## src/rtl/mackerel_dtack_ctrl.sv

```systemverilog
// mackerel_dtack_ctrl: 68000 local-bus cycle terminator (DTACK / BERR).
// Build option: define MFP_DTACK_EN to let the MFP terminate its own cycles.
//
// Ports:
//   CLK        CPU clock; all state changes on the rising edge
//   RST        synchronous reset, active low
//   AS         CPU address strobe, active low
//   ROMEN      ROM select from the decoder, active low
//   RAMEN      RAM select (any bank), active low
//   MFPEN      MFP select, active low
//   MFP_DTACK  DTACK from the MFP, active low (used only with MFP_DTACK_EN)
//   DTACK      registered data-transfer acknowledge, active low
//   BERR       registered bus error, active low
//   BERR_CNT   saturating count of bus errors since reset
//
// Parameters:
//   ROM_WS, RAM_WS, MFP_WS  wait states per region (0..15)
//   TIMEOUT                 cycles from cycle start to BERR (2..255)

module mackerel_dtack_ctrl #(
  parameter int ROM_WS  = 2,
  parameter int RAM_WS  = 0,
  parameter int MFP_WS  = 4,
  parameter int TIMEOUT = 64
) (
  input  logic       CLK,
  input  logic       RST,
  input  logic       AS,
  input  logic       ROMEN,
  input  logic       RAMEN,
  input  logic       MFPEN,
  input  logic       MFP_DTACK,
  output logic       DTACK,
  output logic       BERR,
  output logic [7:0] BERR_CNT
);

  localparam logic [3:0] ROM_WS_C  = 4'(ROM_WS);
  localparam logic [3:0] RAM_WS_C  = 4'(RAM_WS);
  localparam logic [3:0] MFP_WS_C  = 4'(MFP_WS);
  localparam logic [7:0] TIMEOUT_C = 8'(TIMEOUT);

  typedef enum logic [1:0] {
    S_IDLE,
    S_WAIT,
    S_ACK,
    S_FAULT
  } state_t;

  typedef enum logic [1:0] {
    R_NONE,
    R_ROM,
    R_RAM,
    R_MFP
  } region_t;

  state_t     state_q, state_d;
  region_t    region_q, region_d;
  logic [3:0] ws_cnt_q, ws_cnt_d;
  logic [7:0] to_cnt_q, to_cnt_d;
  logic       dtack_q, dtack_d;
  logic       berr_q, berr_d;
  logic [7:0] berr_cnt_q, berr_cnt_d;

  // High when the latched region is ready to be acknowledged this edge.
  logic       ack_now;

`ifdef MFP_DTACK_EN
  // MFP_DTACK is asynchronous to CLK; two flops before it is used.
  logic mfp_s1_q, mfp_s1_d;
  logic mfp_s2_q, mfp_s2_d;

  always_comb begin
    mfp_s1_d = MFP_DTACK;
    mfp_s2_d = mfp_s1_q;
  end

  always_ff @(posedge CLK) begin
    if (!RST) begin
      mfp_s1_q <= 1'b1;
      mfp_s2_q <= 1'b1;
    end else begin
      mfp_s1_q <= mfp_s1_d;
      mfp_s2_q <= mfp_s2_d;
    end
  end

  always_comb begin
    ack_now = 1'b0;
    if (region_q == R_MFP) begin
      ack_now = !mfp_s2_q;
    end else if (region_q != R_NONE) begin
      ack_now = (ws_cnt_q == 4'd0);
    end
  end
`else
  logic unused_mfp_dtack;
  assign unused_mfp_dtack = MFP_DTACK;

  always_comb begin
    ack_now = 1'b0;
    if (region_q != R_NONE) begin
      ack_now = (ws_cnt_q == 4'd0);
    end
  end
`endif

  always_comb begin
    state_d    = state_q;
    region_d   = region_q;
    ws_cnt_d   = ws_cnt_q;
    to_cnt_d   = to_cnt_q;
    dtack_d    = dtack_q;
    berr_d     = berr_q;
    berr_cnt_d = berr_cnt_q;

    unique case (state_q)
      S_IDLE: begin
        dtack_d = 1'b1;
        berr_d  = 1'b1;
        if (!AS) begin
          state_d  = S_WAIT;
          to_cnt_d = 8'd1;
          // Region is fixed here; later select changes are ignored.
          if (!ROMEN) begin
            region_d = R_ROM;
            ws_cnt_d = ROM_WS_C;
          end else if (!RAMEN) begin
            region_d = R_RAM;
            ws_cnt_d = RAM_WS_C;
          end else if (!MFPEN) begin
            region_d = R_MFP;
            ws_cnt_d = MFP_WS_C;
          end else begin
            region_d = R_NONE;
            ws_cnt_d = 4'd0;
          end
        end
      end

      S_WAIT: begin
        if (to_cnt_q != 8'hFF) begin
          to_cnt_d = to_cnt_q + 8'd1;
        end
        // Order matters: abort, then DTACK, then timeout.
        if (AS) begin
          state_d = S_IDLE;
        end else if (ack_now) begin
          state_d = S_ACK;
          dtack_d = 1'b0;
        end else if (to_cnt_q == TIMEOUT_C) begin
          state_d = S_FAULT;
          berr_d  = 1'b0;
          if (berr_cnt_q != 8'hFF) begin
            berr_cnt_d = berr_cnt_q + 8'd1;
          end
        end else if (ws_cnt_q != 4'd0) begin
          ws_cnt_d = ws_cnt_q - 4'd1;
        end
      end

      S_ACK: begin
        if (AS) begin
          state_d = S_IDLE;
          dtack_d = 1'b1;
        end
      end

      S_FAULT: begin
        if (AS) begin
          state_d = S_IDLE;
          berr_d  = 1'b1;
        end
      end

      default: begin
        state_d = S_IDLE;
        dtack_d = 1'b1;
        berr_d  = 1'b1;
      end
    endcase
  end

  always_ff @(posedge CLK) begin
    if (!RST) begin
      state_q    <= S_IDLE;
      region_q   <= R_NONE;
      ws_cnt_q   <= 4'd0;
      to_cnt_q   <= 8'd0;
      dtack_q    <= 1'b1;
      berr_q     <= 1'b1;
      berr_cnt_q <= 8'd0;
    end else begin
      state_q    <= state_d;
      region_q   <= region_d;
      ws_cnt_q   <= ws_cnt_d;
      to_cnt_q   <= to_cnt_d;
      dtack_q    <= dtack_d;
      berr_q     <= berr_d;
      berr_cnt_q <= berr_cnt_d;
    end
  end

  assign DTACK    = dtack_q;
  assign BERR     = berr_q;
  assign BERR_CNT = berr_cnt_q;

endmodule
```

## config.mk

```make
export PLATFORM = ihp-sg13g2
export DESIGN_NAME = mackerel_dtack_ctrl
export DESIGN_NICKNAME = d
export VERILOG_FILES = /design/src/rtl/mackerel_dtack_ctrl.sv
export SDC_FILE = /design/constraint.sdc
export NUM_CORES = 1
export LEC_CHECK = 0
export CAP_MARGIN = 30
export CORE_MARGIN = 22
export CORE_UTILIZATION = 40
export DETAILED_ROUTE_END_ITERATION = 7
export DONT_BUFFER_PORTS = 1
export GPL_TIMING_DRIVEN = 0
export PLACE_DENSITY = 0.64
export SLEW_MARGIN = 40
export SYNTH_ARGS = -nofsm -noshare
export SYNTH_HDL_FRONTEND = slang
export SYNTH_SLANG_ARGS = --single-unit
```

## constraint.sdc

```tcl
create_clock -name CLK -period 3.2 [get_ports CLK]
set_input_delay 0.48 -clock CLK [delete_from_list [all_inputs] [get_ports CLK]]
set_output_delay 0.48 -clock CLK [all_outputs]
set_load 0.02 [all_outputs]
```

Word level (Yosys, flattened, before mapping):

Index checks and enable logic that the tools add are counted.

* register bits: 26
* input bits: 7
* output and inout port bits: 10
* word-level logic and storage cells: 75

* add/sub/neg operators: 3
* equality and inequality tests: 18
* multiplexer cells: 30
* bitwise operators: 2
* reduce and logical (&&, ||, !) cells: 15

Operator list (count)
* $mux W4: 5
* $ne A2 B2 Y1 const B: 10
* $add A8 B1 Y8 const B: 2
* $mux W2: 8
* $mux W8: 2
* $ne A8 B8 Y1 const B: 2
* $pmux W8 S2: 1
* $reduce_and A5 Y1: 2
* $mux W3: 3
* $eq A8 B7 Y1 const B: 1
* $pmux W4 S2: 1
* $mux W1: 7
* $pmux W1 S3: 2
* $pmux W2 S3: 1
* $reduce_and A3 Y1: 2
* $reduce_and A6 Y1: 1
* $reduce_bool A3 Y1: 2
* $eq A2 B2 Y1 const B: 2
* $logic_not A4 Y1: 1
* $ne A4 B4 Y1 const B: 1
* $reduce_and A4 Y1: 1
* $reduce_bool A2 Y1: 2
* $reduce_bool A4 Y1: 1
* $sub A4 B1 Y4 const B: 1
* 6 further kinds: 7

Logic depth before layout (Yosys ltp):

Gate-level depths: netlist of the first run.

* word-level depth: 6
* depth in mapped cells: 7
* depth with buffers taken out: 5

Worst setup path before layout of the first run:

OpenSTA, ideal clock, no wires.

* path kind: reg2reg
* from: register to_cnt_q[1]
* to: register berr_cnt_q[4] (netlist: BERR_CNT[4])
* library setup time: 0.126 ns
* arrival: 1.070 ns
* required time: 3.074 ns
* slack: 2.004 ns
* cell stages (with the launch flop): 7
* buffers on the path: 1
* period minus slack after synthesis: 1.196 ns
* cell sequence: dfrbpq_1 nor4_2 nand3_1 or4_1 buf_4 or3_1 a21oi_1

* word-level cells in the longest chain between the ends: 2

RTL lines
* start, declared: line 60 `logic [7:0] to_cnt_q, to_cnt_d;`
* start signal, assigned: line 197 `to_cnt_q <= to_cnt_d;`
* $eq A8 B7 Y1: line 151 `end else if (to_cnt_q == TIMEOUT_C) begin`
* $reduce_and A5 Y1 (no source line)
* end signal, assigned: line 200 `berr_cnt_q <= berr_cnt_d;`
* end, declared: line 63 `logic [7:0] berr_cnt_q, berr_cnt_d;`

No other way between the ends.
A chain may end at the register's enable or synchronous reset.

Worst setup path after layout of the first run:

* from: register to_cnt_q[1]
* to: register berr_cnt_q[6] (netlist: BERR_CNT[6])

The elaborated chain is that of the path after synthesis.

==> metrics.cfg, run 1 <==
[clock_tree]
cts_resized = 0
clk_latency_ns = 0.20
cts.htree.levels = 2
post-cts-setup-buffers = 0
cts_buffers = 5
clkSlewWorstSetupHoldPaths_ns = 0.05
cts.path.max_buffers = 2
cts_tree = done
cts_root_buf = buf_4
cts_hold_buf = 0
clock-sinks = 26

[critical_path]
startpoint = to_cnt_q[1]
crit_path_end = BERR_CNT[6]
cp.arrival_ns = 1.51
rr_startpoint = to_cnt_q[1]
worst-setup-path-type = flip-flop to flip-flop
r2r_end = BERR_CNT[6]
worstPathRequired_ns = 3.28
r2r_cells = 5
rrSetupSlack_ns = 1.77
critPathCaptureType = flip-flop
path_max_fanout = 6
start_kind = flip-flop

[outcome]
outcome = finished clean

[route]
viasPerCell = 5.95
drtIter0Drc = 103
dr.pass1.iters = 5
ant_nets = 0
wl_per_cell_um = 21.1
wl_um = 4580
route.detailed.drc = 0
vias = 1291

[timing]
maxSlewHeadroom = 0.861
skew_ns = 0.00223
drv_slew = 0
whs_ns = 0.317
post-route-period-util = 0.446
tightest_slew_ns = 0.349
fanout_violations = 0
fin_crit_ns = 1.43
final-setup-viol-count = 0
clock.fmax_mhz = 701
rsz0062_at_grt = no
hold_viol = 0
setup_tns_ns = 0

[placement]
dp_cells = 210
place_congestion = 0.453
dp_hpwl_um = 3450
io_buffers = 0

[layout]
fillers = 412
drive_gt1_frac = 0.0369
antenna_cells = 0
nets = 224
fin_util = 0.460
stdcell_count = 217
area_delta_synth_final_pct = 11.5

[worst_hold_path]
hp-start = region_q[0]
hold_path_class = flip-flop to flip-flop

[synthesis]
seq_area_frac_synth = 0.477
ys_warn_count = 1
ys_types = 27
netlist_area_sq_um = 2670
syn-instance-count = 179
syn_area_per_cell_sq_um = 14.9
ys_seq_elements = 26

[floorplanning]
die-area_sq_um = 15800
die_y_um = 126
coreArea_sq_um = 6480
die_x_um = 126
taps = 0
initial_utilization = 0.413
rows = 21
ioPinCount = 17

[global_route]
grt_max_degree = 9
antenna_found_initial = 0
overflow = 0
grt_pass1_wl_um = 7550
grt_pass1_vias = 1261
track_usage = 0.0427

[power]
power_leakage_nw = 223
total_power_uw = 622
ir_drop_uv = 1020
power_density_nw_per_um2 = 209

[run]
cap_violations = 0

[critical path, stage by stage (launching register included)]
cell and delay (ns):
dfrbpq_1 0.23, nor4_2 0.17, nand3_1 0.30, nor3_1 0.36, and3_1 0.20, nor3_1 0.04
[logic make-up (layout without fill, tap and decap cells)]
group,count (synthesis),in the layout,share of synthesized area
and+or+nand+nor,80,80,0.277
AOI/OAI and AO/OA,48,48,0.168
DFF,26,26,0.477
buffers and inverters,19,32,0.0462
xor gates and xnor gates,4,4,0.0217
other,1,26,0.00272
muxes,1,1,0.00747
[power by group]
part | total (mW) | internal [mW] | switching, mW
logic | 0.0436 | 0.0155 | 0.0281
clock network | 0.130 | 0.0597 | 0.0703
registers | 0.448 | 0.443 | 0.00482
total | 0.622 | 0.518 | 0.103
[cells in the final DEF (no fill, tap or decap)]
master / n
a22oi_1: 4
nand2b_1: 6
or4_1: 1
mux2_2: 1
and4_1: 1
nor4_2: 1
nand3_1: 9
or2_1: 2
a21oi_1: 23
and3_1: 4
nor4_1: 3
nor3_1: 8
xnor2_1: 4
nand4_1: 2
tiehi: 26
a21o_1: 2
nand3b_1: 3
nand2_1: 10
buf_4: 6
and2_1: 2
inv_1: 14
nor2_1: 20
dfrbpq_1: 26
nor2b_1: 5
o21ai_1: 19
buf_1: 12
or3_1: 3
[worst min path at each step]
stage / cells after the start / to
after detailed placement: 2 / region_q[1]
after global placement: 2 / region_q[1]
after CTS: 2 / region_q[1]
after floorplan: 2 / region_q[1]
final: 2 / region_q[0]
after global routing: 2 / region_q[1]
[cell usage after synthesis]
| cell type | number | area share |
|---|---|---|
| o21ai_1 | 19 | 0.064 |
| or3_1 | 3 | 0.014 |
| tiehi | 1 | 0.0027 |
| buf_1 | 6 | 0.016 |
| dfrbpq_1 | 26 | 0.48 |
| inv_1 | 12 | 0.024 |
| and3_1 | 4 | 0.019 |
| and4_1 | 1 | 0.0054 |
| mux2_2 | 1 | 0.0075 |
| nand4_1 | 2 | 0.0081 |
| nor4_2 | 1 | 0.0081 |
| or2_1 | 2 | 0.0068 |
| a21oi_1 | 23 | 0.078 |
| nand2_1 | 10 | 0.027 |
| nand3b_1 | 3 | 0.014 |
| xnor2_1 | 4 | 0.022 |
| a22oi_1 | 4 | 0.016 |
| a21o_1 | 2 | 0.0095 |
| nand2b_1 | 6 | 0.020 |
| nand3_1 | 9 | 0.031 |
| nor4_1 | 3 | 0.012 |
| buf_4 | 1 | 0.0054 |
| nor3_1 | 8 | 0.027 |
| or4_1 | 1 | 0.0054 |
| nor2b_1 | 5 | 0.017 |
| and2_1 | 2 | 0.0068 |
| nor2_1 | 20 | 0.054 |
[registers in the layout (all words and copies together) (netlist names)]
signal and count:
state_q 2, ws_cnt_q 4, to_cnt_q 8, DTACK 1, BERR 1, region_q 2
BERR_CNT 8
[stage by stage]
stage                     area [sq um]  worst slack (ns)
final                             2980              1.77
after global routing              2980              1.67
after CTS                         2980              1.81
after detailed placement          2900              1.71
after global placement            2850              1.82
after floorplan                   2850              2.00
[area by class of cell]
cell class,count,area (sq um),share of cell area
plain buffers,7,58.1,0.0195
inverters,12,65.3,0.0219
flip-flops and latches,26,1270,0.427
tie cells,26,189,0.0633
clock inverters,2,10.9,0.00365
repair buffers,6,43.5,0.0146
multi-input cells,133,1270,0.425
clock buffers,5,72.6,0.0243
[metal layers]
layer,up-vias,track usage,wire length (um)
Metal5,-,0,0
Metal4,0,0,50
Metal3,12,0.0664,1960
Metal2,585,0.110,2580
Metal1,694,-,-
Note: power is estimated with default switching activity, not from simulation.
==> run 2: changes to the inputs <==
--- a/config.mk
+++ b/config.mk
@@ -5,13 +5,14 @@
 export SDC_FILE = /design/constraint.sdc
 export NUM_CORES = 1
 export LEC_CHECK = 0
+export ABC_AREA = 1
 export CAP_MARGIN = 30
 export CORE_MARGIN = 22
 export CORE_UTILIZATION = 40
 export DETAILED_ROUTE_END_ITERATION = 7
 export DONT_BUFFER_PORTS = 1
 export GPL_TIMING_DRIVEN = 0
-export PLACE_DENSITY = 0.64
+export PLACE_DENSITY = 0.66
 export SLEW_MARGIN = 40
 export SYNTH_ARGS = -nofsm -noshare
 export SYNTH_HDL_FRONTEND = slang
==> constraint.sdc (replaced) <==
create_clock -name CLK -period 1.31 [get_ports CLK]
set_input_delay 0.1965 -clock CLK [delete_from_list [all_inputs] [get_ports CLK]]
set_output_delay 0.1965 -clock CLK [all_outputs]
set_load 0.02 [all_outputs]
==> run 2 against run 1 <==
Against the previous run:
- final area increased by 4.9%
- final cell count is 15% higher
- die area is 2.1% higher
- worst hold slack got worse by 0.23 ns
- non-clock buffer count grew 2
- maximum frequency increased by 19%
- critical path type unchanged
- largest power group unchanged
- highest routed layer unchanged
==> metrics.cfg, run 2 <==
[global_route]
grt_max_degree = 9
grt_pass1_wl_um = 7390
track_usage = 0.0412
antenna_found_initial = 0
overflow = 0
grt_pass1_vias = 1255

[layout]
final_cell_mix = 37 x nand2_1, 29 x inv_1, 26 x tiehi, 24 x dfrbpq_1, 23 x nor2_1
nets = 256
finalInstanceArea_sq_um = 3130
layout_commonest_cell = nand2_1
fillers = 417
antenna_cells = 0
area_delta_synth_final_pct = 13.3
drive_gt1_frac = 0.141
fin_util = 0.477

[route]
wl_metal3_um = 2030
vias = 1334
wl_metal2_um = 2420
route.detailed.drc = 0
dr.pass1.iters = 4
drtIter0Drc = 67
wl_per_cell_um = 18.4
viasPerCell = 5.36
wl_um = 4570
ant_nets = 0
routed-wl-metal4_um = 128

[critical_path]
rr_startpoint = state_q[1]
critPathMaxStageDelay_ns = 0.23
start_kind = flip-flop
r2r_cells = 9
r2r_end = ws_cnt_q[3]
worstPathRequired_ns = 1.38
rrSetupSlack_ns = 0.11
path_cells = nor2_2 -> inv_2 -> nor2_1 -> inv_1 -> buf_2 -> buf_2 -> o21ai_1 -> nand2_1 -> a21oi_1
slowest_stage = dfrbpq_1
cp_common_cell = buf_2
path_max_fanout = 8
critPathCaptureType = flip-flop
worst-setup-path-type = flip-flop to flip-flop
cp.arrival_ns = 1.26

[synthesis]
netlist_top_cells_count = 37 x nand2_1, 27 x inv_1, 26 x dfrbpq_1
ys_types = 23
ys_warn_count = 1
seq_area_frac_synth = 0.462
ys_seq_elements = 26
yosysMostFrequentCell = nand2_1
ys.flop_type = dfrbpq_1
syn_area_per_cell_sq_um = 13.4
yosysTopAreaCellShare = 0.462
synth_top_cell_by_area = dfrbpq_1
syn-instance-count = 206
netlist_area_sq_um = 2760
synthTopCellsByArea = dfrbpq_1 46%, nand2_1 9.7%, a21oi_1 6.6%, nor2_1 6.6%, inv_1 5.3%

[worst_hold_path]
hold_path_class = input pin to flip-flop
hp-start = RST
holdPathStages = 2
whs_endpoint = BERR_CNT[3]

[timing]
drv_slew = 0
whs_ns = 0.0875
clock.fmax_mhz = 837
fanout_violations = 0
maxSlewHeadroom = 0.927
rsz0062_at_grt = no
final-setup-viol-count = 0
post-route-period-util = 0.913
fin_crit_ns = 1.20
hold_viol = 0
skew_ns = 0.00403
tightest_slew_ns = 0.184
setup_tns_ns = 0

[placement]
dp_hpwl_um = 3580
io_buffers = 0
place_congestion = 0.474
placed_area_sq_um = 2990

[clock_tree]
cts_hold_buf = 0
cts_buffers = 5
cts_tree = done
cts.htree.levels = 2
clkSlewWorstSetupHoldPaths_ns = 0.05
cts.path.max_buffers = 2
cts_root_buf = buf_4
clock-sinks = 26
clk_latency_ns = 0.19

[floorplanning]
taps = 0
coreArea_sq_um = 6550
die-area_sq_um = 16100
ioPinCount = 17
rows = 21
die_y_um = 127
initial_utilization = 0.421
die_x_um = 127

[power]
power_leakage_nw = 221
total_power_mw = 1.92
ir_drop_uv = 5610
power_density_nw_per_um2 = 614

[run]
cap_violations = 0

[outcome]
outcome = finished clean

==> run 2: changes by cell type after synthesis, sizes merged, moves of 4 or more <==
cell and change:
o21ai -11, nand4 +7, inv +19, nor4 -4, nor2 +12, nand2 +32
==> run 2: power by group <==
group | internal (mW) | switching (mW) | total [mW]
registers | 1.16 | 0.0374 | 1.20
clock network | 0.146 | 0.172 | 0.318
logic | 0.154 | 0.253 | 0.407
==> run 2: cells by family (layout without fill, tap and decap cells) <==
logic type | after synthesis | count (layout) | share of synthesized area
flops | 26 | 26 | 0.462
xor+xnor | 2 | 2 | 0.0105
simple gates | 112 | 112 | 0.349
other cells | 1 | 26 | 0.00263
buf+inv | 35 | 53 | 0.0756
compound gates | 30 | 30 | 0.101
==> run 2: layout make-up <==
cell class | count | area, sq um | share of cell area
Inverter | 31 | 176 | 0.0563
Clock inverter | 2 | 10.9 | 0.00348
Sequential cell | 26 | 1280 | 0.408
Clock buffer | 5 | 72.6 | 0.0232
Buffer | 4 | 32.7 | 0.0104
Tie cell | 26 | 189 | 0.0603
Multi-Input combinational cell | 144 | 1280 | 0.410
Timing Repair Buffer | 11 | 87.1 | 0.0278
==> run 2: through the flow <==
stage               setup WS [ns]  instances
CTS                        0.0132        245
floorplan                   0.329        231
finish                      0.115        249
detailed placement         0.0323        238
global route              0.00495        249
global placement            0.169        231
==> run 2: worst max path at each step <==
stage             endpoint  slack (ns)  cells past startpoint   startpoint
6_report       ws_cnt_q[3]        0.11                      9   state_q[1]
5_1_grt        BERR_CNT[2]       0.005                      9  to_cnt_q[4]
4_1_cts        BERR_CNT[2]        0.01                     10  BERR_CNT[0]
3_5_place_dp   BERR_CNT[2]        0.03                     10  BERR_CNT[0]
3_3_place_gp   BERR_CNT[2]        0.17                      8  to_cnt_q[5]
2_1_floorplan  BERR_CNT[1]        0.33                     11   state_q[1]
==> run 2: critical path, delay by kind of cell (launching register included) <==
kind	cells	cell delay (ns)
compound gates	2	0.19
buf+inv	4	0.39
flops	1	0.23
simple gates	3	0.26
==> run 2: layer usage <==
layer / track usage / up-vias / part of all wire
Metal1: - / 742 / -
Metal2: 0.107 / 564 / 0.53
Metal3: 0.0637 / 28 / 0.44
Metal4: 0 / 0 / 0.028
Metal5: 0 / - / 0
==> run 2: what timing repair did <==
action / 4_1_cts / 5_1_grt
setup endpoints to repair: 0 / 12
setup buffers: 0 / 4
gates resized for setup: 0 / 9
